### src/rtl/iterative_carryless_multiplier_if.sv
// Request/response bundle for the iterative carry-less multiplier.
// The master issues operands and mode; the slave returns ready, result and a valid pulse.
interface iterative_carryless_multiplier_if #(
   parameter int DATA_WIDTH = 32
);
   logic [DATA_WIDTH-1:0] operand_A_i;
   logic [DATA_WIDTH-1:0] operand_B_i;
   logic [1:0]            mode_i;
   logic                  data_valid_i;
   logic                  ready_o;
   logic [DATA_WIDTH-1:0] result_o;
   logic                  data_valid_o;

   modport master (
      output operand_A_i,
      output operand_B_i,
      output mode_i,
      output data_valid_i,
      input  ready_o,
      input  result_o,
      input  data_valid_o
   );

   modport slave (
      input  operand_A_i,
      input  operand_B_i,
      input  mode_i,
      input  data_valid_i,
      output ready_o,
      output result_o,
      output data_valid_o
   );
endinterface

### src/rtl/iterative_carryless_multiplier.sv
// Sequential GF(2) polynomial multiplier (clmul / clmulh / clmulr).
// Consumes BITS_PER_CYCLE multiplier bits per cycle; fixed latency of W/K + 2 cycles.
module iterative_carryless_multiplier #(
   parameter int DATA_WIDTH     = 32,
   parameter int BITS_PER_CYCLE = 4
) (
   input logic                            clk_i,
   input logic                            rst_i,
   iterative_carryless_multiplier_if.slave bus
);
   localparam int W     = DATA_WIDTH;
   localparam int K     = BITS_PER_CYCLE;
   localparam int N     = W / K;
   localparam int CNT_W = $clog2(N) + 1;
   localparam logic [CNT_W-1:0] LAST_CNT = CNT_W'(N - 1);

   generate
      if (DATA_WIDTH < 2) begin : g_bad_width
         $error("DATA_WIDTH must be at least 2");
      end
      if (DATA_WIDTH % BITS_PER_CYCLE != 0) begin : g_bad_k
         $error("DATA_WIDTH must be a multiple of BITS_PER_CYCLE");
      end
   endgenerate

   typedef enum logic [1:0] {
      IDLE,
      COMPUTE,
      DONE
   } state_t;

   state_t             state;
   logic [2*W-1:0]     acc;
   logic [2*W-1:0]     a_sh;
   logic [2*W-1:0]     partial;
   logic [W-1:0]       b_reg;
   logic [W-1:0]       sel;
   logic [1:0]         mode_r;
   logic [CNT_W-1:0]   cnt;

   // XOR of this cycle's K shifted multiplicand copies selected by the low multiplier bits.
   // a_sh already carries the cnt*K offset, so only the per-bit shift j remains here.
   always_comb begin
      partial = '0;
      for (int unsigned j = 0; j < K; j++) begin
         if (b_reg[j]) partial = partial ^ (a_sh << j);
      end
   end

   // Mode-selected window of the full product; reserved mode falls back to low half.
   always_comb begin
      case (mode_r)
         2'b01:   sel = acc[2*W-1:W];
         2'b10:   sel = acc[2*W-2:W-1];
         default: sel = acc[W-1:0];
      endcase
   end

   // Control FSM with registered ready/valid/result outputs.
   always_ff @(posedge clk_i) begin
      if (rst_i) begin
         state            <= IDLE;
         bus.ready_o      <= 1'b1;
         bus.data_valid_o <= 1'b0;
         bus.result_o     <= '0;
         acc              <= '0;
         a_sh             <= '0;
         b_reg            <= '0;
         mode_r           <= '0;
         cnt              <= '0;
      end else begin
         case (state)
            IDLE: begin
               bus.data_valid_o <= 1'b0;
               if (bus.data_valid_i) begin
                  a_sh        <= {{W{1'b0}}, bus.operand_A_i};
                  b_reg       <= bus.operand_B_i;
                  mode_r      <= bus.mode_i;
                  acc         <= '0;
                  cnt         <= '0;
                  bus.ready_o <= 1'b0;
                  state       <= COMPUTE;
               end
            end
            COMPUTE: begin
               acc   <= acc ^ partial;
               a_sh  <= a_sh << K;
               b_reg <= b_reg >> K;
               cnt   <= cnt + 1'b1;
               if (cnt == LAST_CNT) state <= DONE;
            end
            DONE: begin
               bus.result_o     <= sel;
               bus.data_valid_o <= 1'b1;
               bus.ready_o      <= 1'b1;
               state            <= IDLE;
            end
            default: begin
               bus.ready_o      <= 1'b1;
               bus.data_valid_o <= 1'b0;
               state            <= IDLE;
            end
         endcase
      end
   end
endmodule

### src/flat_wrapper.sv
// flat-port wrapper written by rule: the top's interface ports become plain ports
module iterative_carryless_multiplier_flat 
#(
   parameter int DATA_WIDTH     = 32,
   parameter int BITS_PER_CYCLE = 4
)
  (clk_i, rst_i, bus_operand_A_i, bus_operand_B_i, bus_mode_i, bus_data_valid_i, bus_ready_o, bus_result_o, bus_data_valid_o);
  iterative_carryless_multiplier_if #(.DATA_WIDTH(DATA_WIDTH)) bus_i ();
  input logic clk_i;
  input logic rst_i;
  input wire logic [$bits(bus_i.operand_A_i)-1:0] bus_operand_A_i;
  input wire logic [$bits(bus_i.operand_B_i)-1:0] bus_operand_B_i;
  input wire logic [$bits(bus_i.mode_i)-1:0] bus_mode_i;
  input wire logic [$bits(bus_i.data_valid_i)-1:0] bus_data_valid_i;
  output wire logic [$bits(bus_i.ready_o)-1:0] bus_ready_o;
  output wire logic [$bits(bus_i.result_o)-1:0] bus_result_o;
  output wire logic [$bits(bus_i.data_valid_o)-1:0] bus_data_valid_o;
  assign bus_i.operand_A_i = bus_operand_A_i;
  assign bus_i.operand_B_i = bus_operand_B_i;
  assign bus_i.mode_i = bus_mode_i;
  assign bus_i.data_valid_i = bus_data_valid_i;
  assign bus_ready_o = bus_i.ready_o;
  assign bus_result_o = bus_i.result_o;
  assign bus_data_valid_o = bus_i.data_valid_o;
  iterative_carryless_multiplier #(.DATA_WIDTH(DATA_WIDTH), .BITS_PER_CYCLE(BITS_PER_CYCLE)) u_core (.clk_i(clk_i), .rst_i(rst_i), .bus(bus_i));
endmodule
### config.mk
export PLATFORM = asap7
export DESIGN_NAME = iterative_carryless_multiplier_flat
export DESIGN_NICKNAME = d
export VERILOG_FILES = /design/src/rtl/iterative_carryless_multiplier_if.sv /design/src/rtl/iterative_carryless_multiplier.sv /design/src/flat_wrapper.sv
export SDC_FILE = /design/constraint.sdc
export NUM_CORES = 1
export LEC_CHECK = 0
export ABC_AREA = 1
export BUFFER_PORTS_ARGS = -buffer_cell BUFx2_ASAP7_75t_R
export CORE_UTILIZATION = 33
export CORNER = WC
export CTS_CLUSTER_SIZE = 16
export DETAILED_ROUTE_END_ITERATION = 7
export PLACE_DENSITY = 0.56
export SLEW_MARGIN = 10
export SYNTH_ARGS = -nofsm -noshare
export SYNTH_HDL_FRONTEND = slang
export SYNTH_SLANG_ARGS = --single-unit
### constraint.sdc
# times in ps, capacitances in fF
create_clock -name clk_i -period 400 [get_ports clk_i]
set_input_delay 40 -clock clk_i [delete_from_list [all_inputs] [get_ports clk_i]]
set_output_delay 40 -clock clk_i [all_outputs]
set_load 0.5 [all_outputs]
## Word-level counts from Yosys, hierarchy flattened

Cells that the tools add are included.

- Add/subtract/negate cells: 1
- Bitwise gates (word level): 5
- Reduce and logical (&&, ||, !) cells: 6
- Eq/ne operators: 7
- Mux-type cells: 19

Operators with widths:

| operator | count |
|---|---|
| $mux W64 | 6 |
| $pmux W64 S2 | 2 |
| $xor A64 B64 Y64 | 4 |
| $pmux W32 S2 | 2 |
| $mux W32 | 1 |
| $pmux W4 S2 | 1 |
| $reduce_and A2 Y1 | 4 |
| $add A4 B1 Y4 const B | 1 |
| $eq A2 B1 Y1 const B | 2 |
| $eq A2 B2 Y1 const B | 2 |
| $eq A4 B3 Y1 const B | 1 |
| $mux W2 | 2 |
| $mux W4 | 1 |
| $pmux W1 S2 | 2 |
| $pmux W2 S2 | 1 |
| $logic_not A2 Y1 | 1 |
| $ne A2 B1 Y1 const B | 1 |
| $ne A2 B2 Y1 const B | 1 |
| $reduce_bool A2 Y1 | 1 |
| $mux W1 | 1 |
| $not A1 Y1 | 1 |

- Output and inout port bits: 34
- Bits in registers: 202
- Input bits: 69
- Word-level logic and storage cells: 47

## Depth between registers and ports, before layout

Gate-level depths: netlist of run 1.

- Depth in word-level cells: 9
- Gate-level depth with buffers: 9
- Depth with buffers taken out: 7

## Worst setup path after synthesis of run 1

OpenSTA, ideal clock, no wires.

- Kind: flip-flop to flip-flop
- Start point: reg u_core.state[1]
- End point: reg u_core.acc[34]
- Period minus slack after synthesis: 370.0 ps
- Stages on the path, launching flop included: 9
- Buffers on the path: 2
- Slack: 30.0 ps
- Arrival: 340.0 ps
- Path through: DFFHQNx1 > INVx1 > AO21x1 > BUFx6f > BUFx3 > AOI21x1 > NAND2x1 > AND2x2 > NOR2x2

- Longest elaborated chain between the ends: 3
- Elaborated cells between the ends (all ways): 6
- Classes of those cells: eq/ne (2); mux (1); reduce/logical (3)

RTL lines:

| element | RTL line | text |
|---|---|---|
| start, declared | iterative_carryless_multiplier.sv:32 | `state_t state;` |
| start signal, assigned | iterative_carryless_multiplier.sv:62 | `state <= IDLE;` |
| start signal, assigned | iterative_carryless_multiplier.sv:82 | `state <= COMPUTE;` |
| start signal, assigned | iterative_carryless_multiplier.sv:90 | `if (cnt == LAST_CNT) state <= DONE;` |
| $eq A2 B1 Y1 or $logic_not A2 Y1 (tied branches) | iterative_carryless_multiplier.sv:72 | `case (state)` |
| $reduce_bool A2 Y1 (no line) or $ne A2 B2 Y1 (tied branches) | -- |  |
| $reduce_and A2 Y1 (no line) | -- |  |
| end signal, assigned | iterative_carryless_multiplier.sv:86 | `acc <= acc ^ partial;` |
| end, declared | iterative_carryless_multiplier.sv:33 | `logic [2*W-1:0] acc;` |

Parallel ways exist; a longest one is shown, timed or not.
A chain may end at the register's enable or synchronous reset.

## Worst setup path after layout of run 1

- Start point: reg u_core.b_reg[3]
- End point: reg u_core.acc[36]

- Longest elaborated chain between the ends: 3

RTL lines:

| element | RTL line | text |
|---|---|---|
| start, declared | iterative_carryless_multiplier.sv:36 | `logic [W-1:0] b_reg;` |
| start signal, assigned | iterative_carryless_multiplier.sv:77 | `b_reg <= bus.operand_B_i;` |
| start signal, assigned | iterative_carryless_multiplier.sv:88 | `b_reg <= b_reg >> K;` |
| $mux W64 | iterative_carryless_multiplier.sv:46 | `if (b_reg[j]) partial = partial ^ (a_sh << j);` |
| $xor A64 B64 Y64 | iterative_carryless_multiplier.sv:86 |  |
| $pmux W64 S2 | iterative_carryless_multiplier.sv:72 |  |

Every way passes these cells.

==> metrics.txt, run 1 <==
most frequent cell after synthesis NOR2x1; worst min path class input pin to register; Yosys Warn Count 1; synth top area cells DFFHQNx1, NOR2x1, XOR2x2; DIE AREA 744.9 sq um; Starting Density 33.34%; Clk pin slew, worst setup/hold paths 20 ps; Mapped Cells 1729; Post-synth top cells NOR2x1, INVx1, DFFHQNx1, NAND2x1, XOR2x2; Layout Nets 1932; Netlist cell types 31; GRT Overall Usage 7.229%; final period utilization 100.2%; first-pass GRT wire length 6903 microns; Seq/Total Area, Yosys 27.90%; Async SR Flop Fraction 0%; drt total wl 4561 microns; mapped cell area 211.1 sq um; GRT Residual Overflow 0; Routability Congestion 0.5397; clk sink count 202; Root Buffer BUFx8; final core utilization 36.79%; clock tree buffer depth 3; Die W 27.29 microns; critical path startpoint category register; outcome complete, but fails checks; Tmin final 400.9 ps; Antenna Cells 0; Tightest Pin Transition 226.7 ps; Layout area overhead 10.35%; # port buffers 102; WL/cell 2.171 microns; number of CTS-inserted buffers 16; CP Class register to register; Leak 3008 nW; peak fanout along the critical path 7; worst path cell trace BUFx6f, BUFx6f, NOR2x1, XOR2x2, INVx1, NAND2x1, NAND2x1, AND2x2, NOR2x2; critical path's top delay family flip-flops; setup violators final 2; Max VDD drop 2.289 mV; core area 633.2 sq um; final antenna-violating net count 0; buffer and inverter count on the worst path 3; top cell type's share of synthesized area 27.90%; number of top-level pins 103; vias in the first global route 13220; unrepaired setup endpoints after global routing true; Critical Path Sink Type register; syn_area_per_cell 0.1221 sq um; Via density 6.687; Largest regs u_core.a_sh: 64 flops, u_core.acc: 64 flops; fraction of layout cells with a size suffix above 1 37.63%; fin worst setup slack -0.8696 ps; Max H-tree Level 1; Synth area leader DFFHQNx1; Skew-Pair Late Insertion Delay 119 ps; Post-route DRC 0; number of synthesized register bits 202; Hold Fails Final Rpt 0; dpl ws -4.979 ps; Worst Skew 9.325 ps; Final HPWL DP 3350 microns; 1st-pass router iterations 4; CP max-delay cell DFFHQNx3; CP Data Required Time 494 ps; Max-slew headroom 29.15%; failing checks setup timing; PwrDens 4866 nW/um^2; worst path arrival time 494 ps; TritonCTS clock tree built; Starting DRT DRC Count 229; Synth Flop Type DFFHQNx1; Die Y 27.29 microns; maximum clock rate 2495 MHz; max-slew violation count 0; total power 1.134 mW; slowest stage delay, CP 119 ps; total number of vias 14050; row cnt 93; hold_ws 5.032 ps; largest net degree at the start of global routing 34; max-cap violations 0; syn_nets 1798
kinds of logic after synthesis:
| kind of cell | synth area share [%] |
|---|---|
| DFF | 27.90 |
| xor gates and xnor gates | 9.503 |
| AOI/OAI and AO/OA | 21.40 |
| and+or+nand+nor | 28.67 |
| buffers and inverters | 12.53 |
layout by cell type, fill, tap and decap left out, drive strengths merged, types with 2 or more instances in the layout:
master,Yosys,layout
OA21,77,77
AO32,43,43
NAND2,141,141
AOI221,32,32
BUF,157,295
AO221,25,25
NOR2,353,353
INV,253,254
AOI21,77,77
AO21,8,8
DFFHQN,202,202
OAI21,65,65
AND2,88,88
AOI22,16,16
XOR2,124,124
OR3,32,32
AND3,5,5
OR2,11,11
OAI22,2,2
AO22,15,15
timing repair:
item                                    CTS  global route
hold endpoints to repair                 66             0
hold buffers                            102             0
pin swaps                                 0            36
gates cloned                              0             5
endpoints found under the setup margin   52            59
setup buffers                             0             4
resized for setup                         5            46
layer usage:
metal	global-route usage (%)	vias up	routed length (microns)	share of wire, %
M1	-	5680	-	-
M2	18.10	7763	1996	44
M3	14.54	529	2193	48
M4	1.380	78	275	6.0
M5	1.028	0	96	2.1
M6	0	0	0	0
M7	0	-	0	0
final timing paths:
kind                       start                to  slack (ps)  cells past startpoint
min reg2reg     u_core.b_reg[15]  u_core.b_reg[11]          78                      1
min          bus_operand_B_i[29]  u_core.b_reg[29]           5                      4
max              u_core.b_reg[3]    u_core.acc[36]        -0.9                      9
max reg2reg      u_core.b_reg[3]    u_core.acc[36]        -0.9                      9
power by group:
group / switching, mW / internal [mW]
Clock: 0.175 / 0.218
Sequential: 0.0218 / 0.495
Combinational: 0.128 / 0.0930
Total: 0.324 / 0.806
metrics by stage:
| step | setup TNS (ps) | instances | area (sq um) |
|---|---|---|---|
| 2_1_floorplan | 0 | 1729 | 211.1 |
| 3_3_place_gp | 0 | 1967 | 216.8 |
| 3_5_place_dp | -34.43 | 1967 | 216.8 |
| 4_1_cts | -8.503 | 2092 | 229.9 |
| 5_1_grt | -342.6 | 2101 | 233.0 |
| 6_report | -1.318 | 2101 | 233.0 |
worst register-to-register path, stage by stage, from the launching register on:
cell and delay, ps:
DFFHQNx3 119, BUFx6f 46, BUFx6f 43, NOR2x1 22, XOR2x2 41, INVx1 15, NAND2x1 18, NAND2x1 20
AND2x2 37, NOR2x2 16
cell type report:
cell class,count,area (sq um)
clock inverter,1,0.07290
fill,3064,400.3
tap,233,6.794
multi-input combinational,1117,126.1
clock buffer,22,5.424
inverter,253,11.55
sequential,202,59.02
timing repair buffer,273,24.03
(Power assumes the default switching activity.)
==> run 2, diff against run 1 <==
--- a/config.mk
+++ b/config.mk
@@ -12,6 +12,7 @@
 export CTS_CLUSTER_SIZE = 16
 export DETAILED_ROUTE_END_ITERATION = 7
 export PLACE_DENSITY = 0.56
+export SETUP_SLACK_MARGIN = 20.0
 export SLEW_MARGIN = 10
 export SYNTH_ARGS = -nofsm -noshare
 export SYNTH_HDL_FRONTEND = slang
==> constraint.sdc (replaced) <==
# times in ps, capacitances in fF
create_clock -name clk_i -period 400 [get_ports clk_i]
set_input_delay 80 -clock clk_i [delete_from_list [all_inputs] [get_ports clk_i]]
set_output_delay 80 -clock clk_i [all_outputs]
set_load 0.5 [all_outputs]
==> run 2 against run 1 <==
  * Combinational power fell by 4%
  * Die area unchanged
  * The run still ends with setup timing unresolved
  * Critical endpoint is now u_core.acc[59]
  * Non-clock buffer count down 61
  * Critical path type unchanged
  * Global-route usage hardly changed
==> metrics.txt, run 2 (synthesis gave the netlist of run 1 again) <==
outcome complete, but fails checks; failing checks setup timing; worst path arrival time 504 ps (+10 ps); final period utilization 102.9% (+2.7 points); Max-slew headroom 32.61% (+3.5 points); final core utilization 36.19% (-0.60 points); critical path startpoint category register; Routability Congestion 0.5512 (+2.1%); Tmin final 411.8 ps (+10.92 ps); GRT Overall Usage 7.197% (-0.032 points); # port buffers 102 (unchanged); PwrDens 4910 nW/um^2 (+0.89%); largest net degree at the start of global routing 33 (-2.9%); Final HPWL DP 3393 microns (+1.3%); CP Data Required Time 492 ps (about the same); Layout Nets 1871 (-3.2%); final antenna-violating net count 0 (unchanged); Tightest Pin Transition 215.7 ps (-11.05 ps); Critical Path Sink Type register; number of top-level pins 103 (unchanged); Layout area overhead 8.557%; Clk pin slew, worst setup/hold paths 19 ps (about the same); maximum clock rate 2428 MHz (-2.7%); FF+latch area 59.02 sq um (unchanged); Root Buffer BUFx8; Starting Density 33.34% (unchanged); Max VDD drop 3.251 mV (+42%); peak fanout along the critical path 6 (-1); Antenna Cells 0 (unchanged); Leak 2963 nW (-1.5%); Hold Fails Final Rpt 0 (unchanged); setup violators final 33 (+31); clock tree buffer depth 3 (unchanged); WL/cell 2.216 microns (+2.1%); Largest regs u_core.a_sh: 64 flops, u_core.acc: 64 flops; Via density 6.753 (+0.98%); max-slew violation count 0 (unchanged); row cnt 93 (unchanged); DIE AREA 744.9 sq um (unchanged); most frequent cells in the layout NOR2x1, INVx1, DFFHQNx1; Skew-Pair Late Insertion Delay 120 ps (about the same); Fillers 3024 (-1.3%); vias in the first global route 12820 (-3.0%); commonest non-fill, non-tap cell in the layout NOR2x1; Worst Skew 10.09 ps (+0.7622 ps); area taken by multi-input logic gates 126.8 sq um (+0.61%); drt total wl 4521 microns (-0.88%); GRT Residual Overflow 0 (unchanged); Die W 27.29 microns (unchanged); Post-route DRC 0 (unchanged); worst min path class input pin to register; Die Y 27.29 microns (unchanged); core area 633.2 sq um (unchanged); total number of vias 13780 (-2.0%); TritonCTS clock tree built; unrepaired setup endpoints after global routing true; Starting DRT DRC Count 238 (+3.9%); fin worst setup slack -11.79 ps (-10.92 ps); first-pass GRT wire length 6855 microns (-0.70%); 1st-pass router iterations 5 (+1); max-cap violations 0 (unchanged); clk sink count 202 (unchanged); total power 1.125 mW (-0.74%); Max H-tree Level 1 (unchanged); number of CTS-inserted buffers 16 (unchanged); fraction of layout cells with a size suffix above 1 36.80% (-0.83 points); CP Class register to register
==> run 2: cell count changes in the layout (fill, tap and decap cells not counted), sizes merged <==
cell / before / now
BUF: 295 / 234
==> run 2: worst max-delay path: stages (launching register included) <==
cell	delay, ps
DFFHQNx3	124
BUFx12f	43
BUFx6f	36
NOR2x1	18
XOR2x2	48
INVx1	18
NAND2x1	17
NAND2x1	26
OAI21x1	27
NOR2x2	18
==> run 2: per-layer routing <==
layer	vias up	part of all wire (%)	track usage, %	wire length, microns
M7	-	0	0	0
M6	0	0	0	0
M5	0	2.1	0.9794	94
M4	63	6.1	1.615	276
M3	468	48	14.47	2165
M2	7687	44	17.85	1984
M1	5558	-	-	-
==> run 2: per-stage QoR <==
stage | hold slack (ps) | setup TNS [ps] | std cells | worst slack (ps) | instance area (sq um)
final | 17.63 | -133.8 | 2040 | -11.79 | 229.2
after global routing | 9.269 | -710.1 | 2040 | -18.39 | 229.2
after CTS | 11.79 | -10.94 | 2029 | -3.156 | 226.1
after detailed placement | 78.40 | -34.19 | 1972 | -4.788 | 216.9
after global placement | 78.21 | -4.525 | 1972 | -1.696 | 216.9
after floorplan | 73.56 | 0 | 1729 | 30.04 | 211.1
==> run 2: report_power, final <==
| part | switching [mW] | total [mW] | internal (mW) |
|---|---|---|---|
| combinational | 0.125 | 0.214 | 0.0868 |
| clock | 0.176 | 0.393 | 0.217 |
| sequential | 0.0223 | 0.518 | 0.495 |
| total | 0.323 | 1.13 | 0.799 |
==> run 2: cell type report <==
class                           instances  area share (%)
Clock inverter                          1         0.04453
Inverter                              253           5.096
Sequential cell                       202           25.75
Multi-Input combinational cell       1117           55.35
Timing Repair Buffer                  212           8.448
Tap cell                              233           2.965
Clock buffer                           22           2.347
==> run 2: timing repair <==
item	in CTS	in global routing
resized for setup	26	50
gates cloned	0	4
setup buffers	0	7
endpoints found under the hold margin	34	0
pin swaps	1	17
hold buffers	34	0
setup endpoints to repair	67	145
==> run 2: path summary, 6_finish.rpt <==
kind	startpoint	endpoint	slack, ps	depth (start not counted)
max	u_core.b_reg[1]	u_core.acc[59]	-12	9
min	bus_operand_B_i[30]	u_core.b_reg[30]	18	3
max reg2reg	u_core.b_reg[1]	u_core.acc[59]	-12	9
min reg2reg	u_core.b_reg[14]	u_core.b_reg[10]	74	1
==> run 3, diff against run 2 <==
--- a/config.mk
+++ b/config.mk
@@ -7,10 +7,12 @@
 export LEC_CHECK = 0
 export ABC_AREA = 1
 export BUFFER_PORTS_ARGS = -buffer_cell BUFx2_ASAP7_75t_R
+export CORE_ASPECT_RATIO = 1.5
 export CORE_UTILIZATION = 33
 export CORNER = WC
 export CTS_CLUSTER_SIZE = 16
 export DETAILED_ROUTE_END_ITERATION = 7
+export GPL_TIMING_DRIVEN = 0
 export PLACE_DENSITY = 0.56
 export SETUP_SLACK_MARGIN = 20.0
 export SLEW_MARGIN = 10
==> run 3 against run 2 <==
  * The run now ends clean
  * Non-clock buffer count rose by 89
  * Fmax rose by 4.9%
  * Global-route usage rose by 0.57 points
  * Critical path type unchanged
==> metrics.txt, run 3 (synthesis gave the netlist of run 1 again) <==
Tmin final 392.4 ps (-19.40 ps); reg2reg start u_core.b_reg[1]; Clk pin slew, worst setup/hold paths 20 ps (about the same); most frequent cells in the layout NOR2x1, BUFx2, INVx1; CP Launch Point u_core.b_reg[1]; Post-route DRC 0 (unchanged); largest net degree at the start of global routing 17 (-48%); Tightest Pin Transition 117.5 ps (-98.13 ps); drt total wl 4802 microns (+6.2%); maximum clock rate 2549 MHz (+4.9%); number of CTS-inserted buffers 16 (unchanged); final period utilization 98.10% (-4.9 points); Antenna Cells 0 (unchanged); max-cap violations 0 (unchanged); clk sink count 202 (unchanged); Max-slew headroom 63.27% (+31 points); setup violators final 0 (-100%); CP max-delay cell DFFHQNx1; Routability Congestion 0.5609 (+1.8%); Layout Nets 1960 (+4.8%); worst path arrival time 490 ps (-14 ps); peak fanout along the critical path 10 (+4); number of top-level pins 103 (unchanged); 1st-pass router iterations 4 (-1); design area 237.9 sq um (+3.8%); CP Data Required Time 498 ps (+6 ps); core area 633.3 sq um (about the same); FF+latch area 58.90 sq um (-0.20%); critical path's top delay family simple AND/OR/NAND/NOR gates; Worst Skew 10.59 ps (+0.4990 ps); total number of vias 13880 (+0.73%); TritonCTS clock tree built; Via density 6.545 (-3.1%); Layout area overhead 12.70%; unrepaired setup endpoints after global routing true; wire length on M4 257 microns (-6.9%); GRT Overall Usage 7.766% (+0.57 points); first-pass GRT wire length 7244 microns (+5.7%); Starting Density 33.34% (about the same); clock tree buffer depth 3 (unchanged); buffer and inverter count on the worst path 3 (unchanged); M3 WL post-DR 2562 microns (+18%); commonest non-fill, non-tap cell in the layout NOR2x1; DIE AREA 747.0 sq um (+0.28%); fraction of layout cells with a size suffix above 1 39.75% (+2.9 points); Max H-tree Level 1 (unchanged); outcome finished, final reports clean; Die W 22.65 microns (-17%); Largest regs u_core.a_sh: 64 flops, u_core.acc: 64 flops; worst min path class input pin to register; Leak 3174 nW (+7.1%); Max VDD drop 2.776 mV (-15%); DP Cell Count 2058 (+4.4%); critical path startpoint category register; row cnt 114 (+23%); Fillers 3084 (+2.0%); PwrDens 4794 nW/um^2 (-2.4%); Finished Layout Cells 2120 (+3.9%); WL M2 1909 microns (-3.8%); area taken by multi-input logic gates 127.8 sq um (+0.71%); Critical Path Sink Type register; Die Y 32.98 microns (+21%); Hold Fails Final Rpt 0 (unchanged); Skew-Pair Late Insertion Delay 121 ps (about the same); final antenna-violating net count 0 (unchanged); max-slew violation count 0 (unchanged); Starting DRT DRC Count 178 (-25%); CP Class register to register; worst path cell trace BUFx12, BUFx12f, NOR2x1, XOR2x2, INVx1, NAND2x1, NAND2x2, AND2x4, NOR2x2; Final HPWL DP 3840 microns (+13%); # port buffers 101 (-0.98%); worst min-delay path startpoint bus_operand_B_i[13]; slowest stage delay, CP 80 ps (-44 ps); vias in the first global route 13080 (+2.0%); WL/cell 2.265 microns (+2.2%); Root Buffer BUFx8; GRT Residual Overflow 0 (unchanged); dpl cell area 225.1 sq um (+3.8%)
## run 3: cell types whose count changed in the layout (fill, tap and decap cells not counted), sizes merged
cell,before,now
BUF,234,319
## run 3: where the power goes
part	switching [mW]	internal, mW
clock	0.173	0.211
combinational	0.142	0.103
sequential	0.0142	0.495
## run 3: layout make-up
type	instances	share of cell area, %
clock buffer	18	2.157
clock inverter	1	0.03064
tap	228	2.794
buffer	157	7.194
multi-input combinational	1117	53.69
inverter	253	4.878
timing repair buffer	144	4.498
sequential	202	24.76
## run 3: final timing paths
check / to / slack, ps / depth (start not counted)
worst max register to register: u_core.acc[28] / 8 / 9
worst min-delay path: u_core.b_reg[13] / 11 / 3
worst max-delay path: u_core.acc[28] / 8 / 9
worst min register to register: u_core.b_reg[11] / 78 / 1
## run 3: timing repair
action,CTS,global route
endpoints found under the hold margin,25,0
setup buffers,12,6
endpoints found under the setup margin,144,97
pin swaps,2,1
gates cloned,0,0
hold buffers,25,0
gates resized for setup,36,58
## run 3: tightest hold or removal path: cells and delay by family
family | cells | cell delay (ps)
AOI/OAI and AO/OA | 2 | 43
buffers and inverters | 1 | 24
## run 3: metal layers
metal / global-route usage, % / part of all wire, % / up-vias
M1: - / - / 5732
M2: 17.16 / 40 / 7646
M3: 17.63 / 53 / 439
M4: 1.270 / 5.4 / 59
M5: 1.112 / 1.5 / 0
M6: 0 / 0 / 0
M7: 0 / 0 / -
## run 3: per-stage QoR
step | setup slack (ps) | total power [mW] | hold slack [ps] | setup TNS [ps] | utilization [%]
3_3_place_gp | -29.74 | 0.7519 | 78.33 | -1030 | 35.55
2_1_floorplan | 30.04 | 0.7104 | 73.56 | 0 | -
3_5_place_dp | -31.56 | 0.7536 | 77.84 | -1250 | 35.55
5_1_grt | -8.253 | 1.175 | 5.852 | -20.46 | 37.57
6_report | 7.613 | 1.141 | 10.66 | 0 | 37.57
4_1_cts | 5.261 | 1.140 | 9.293 | 0 | 37.02
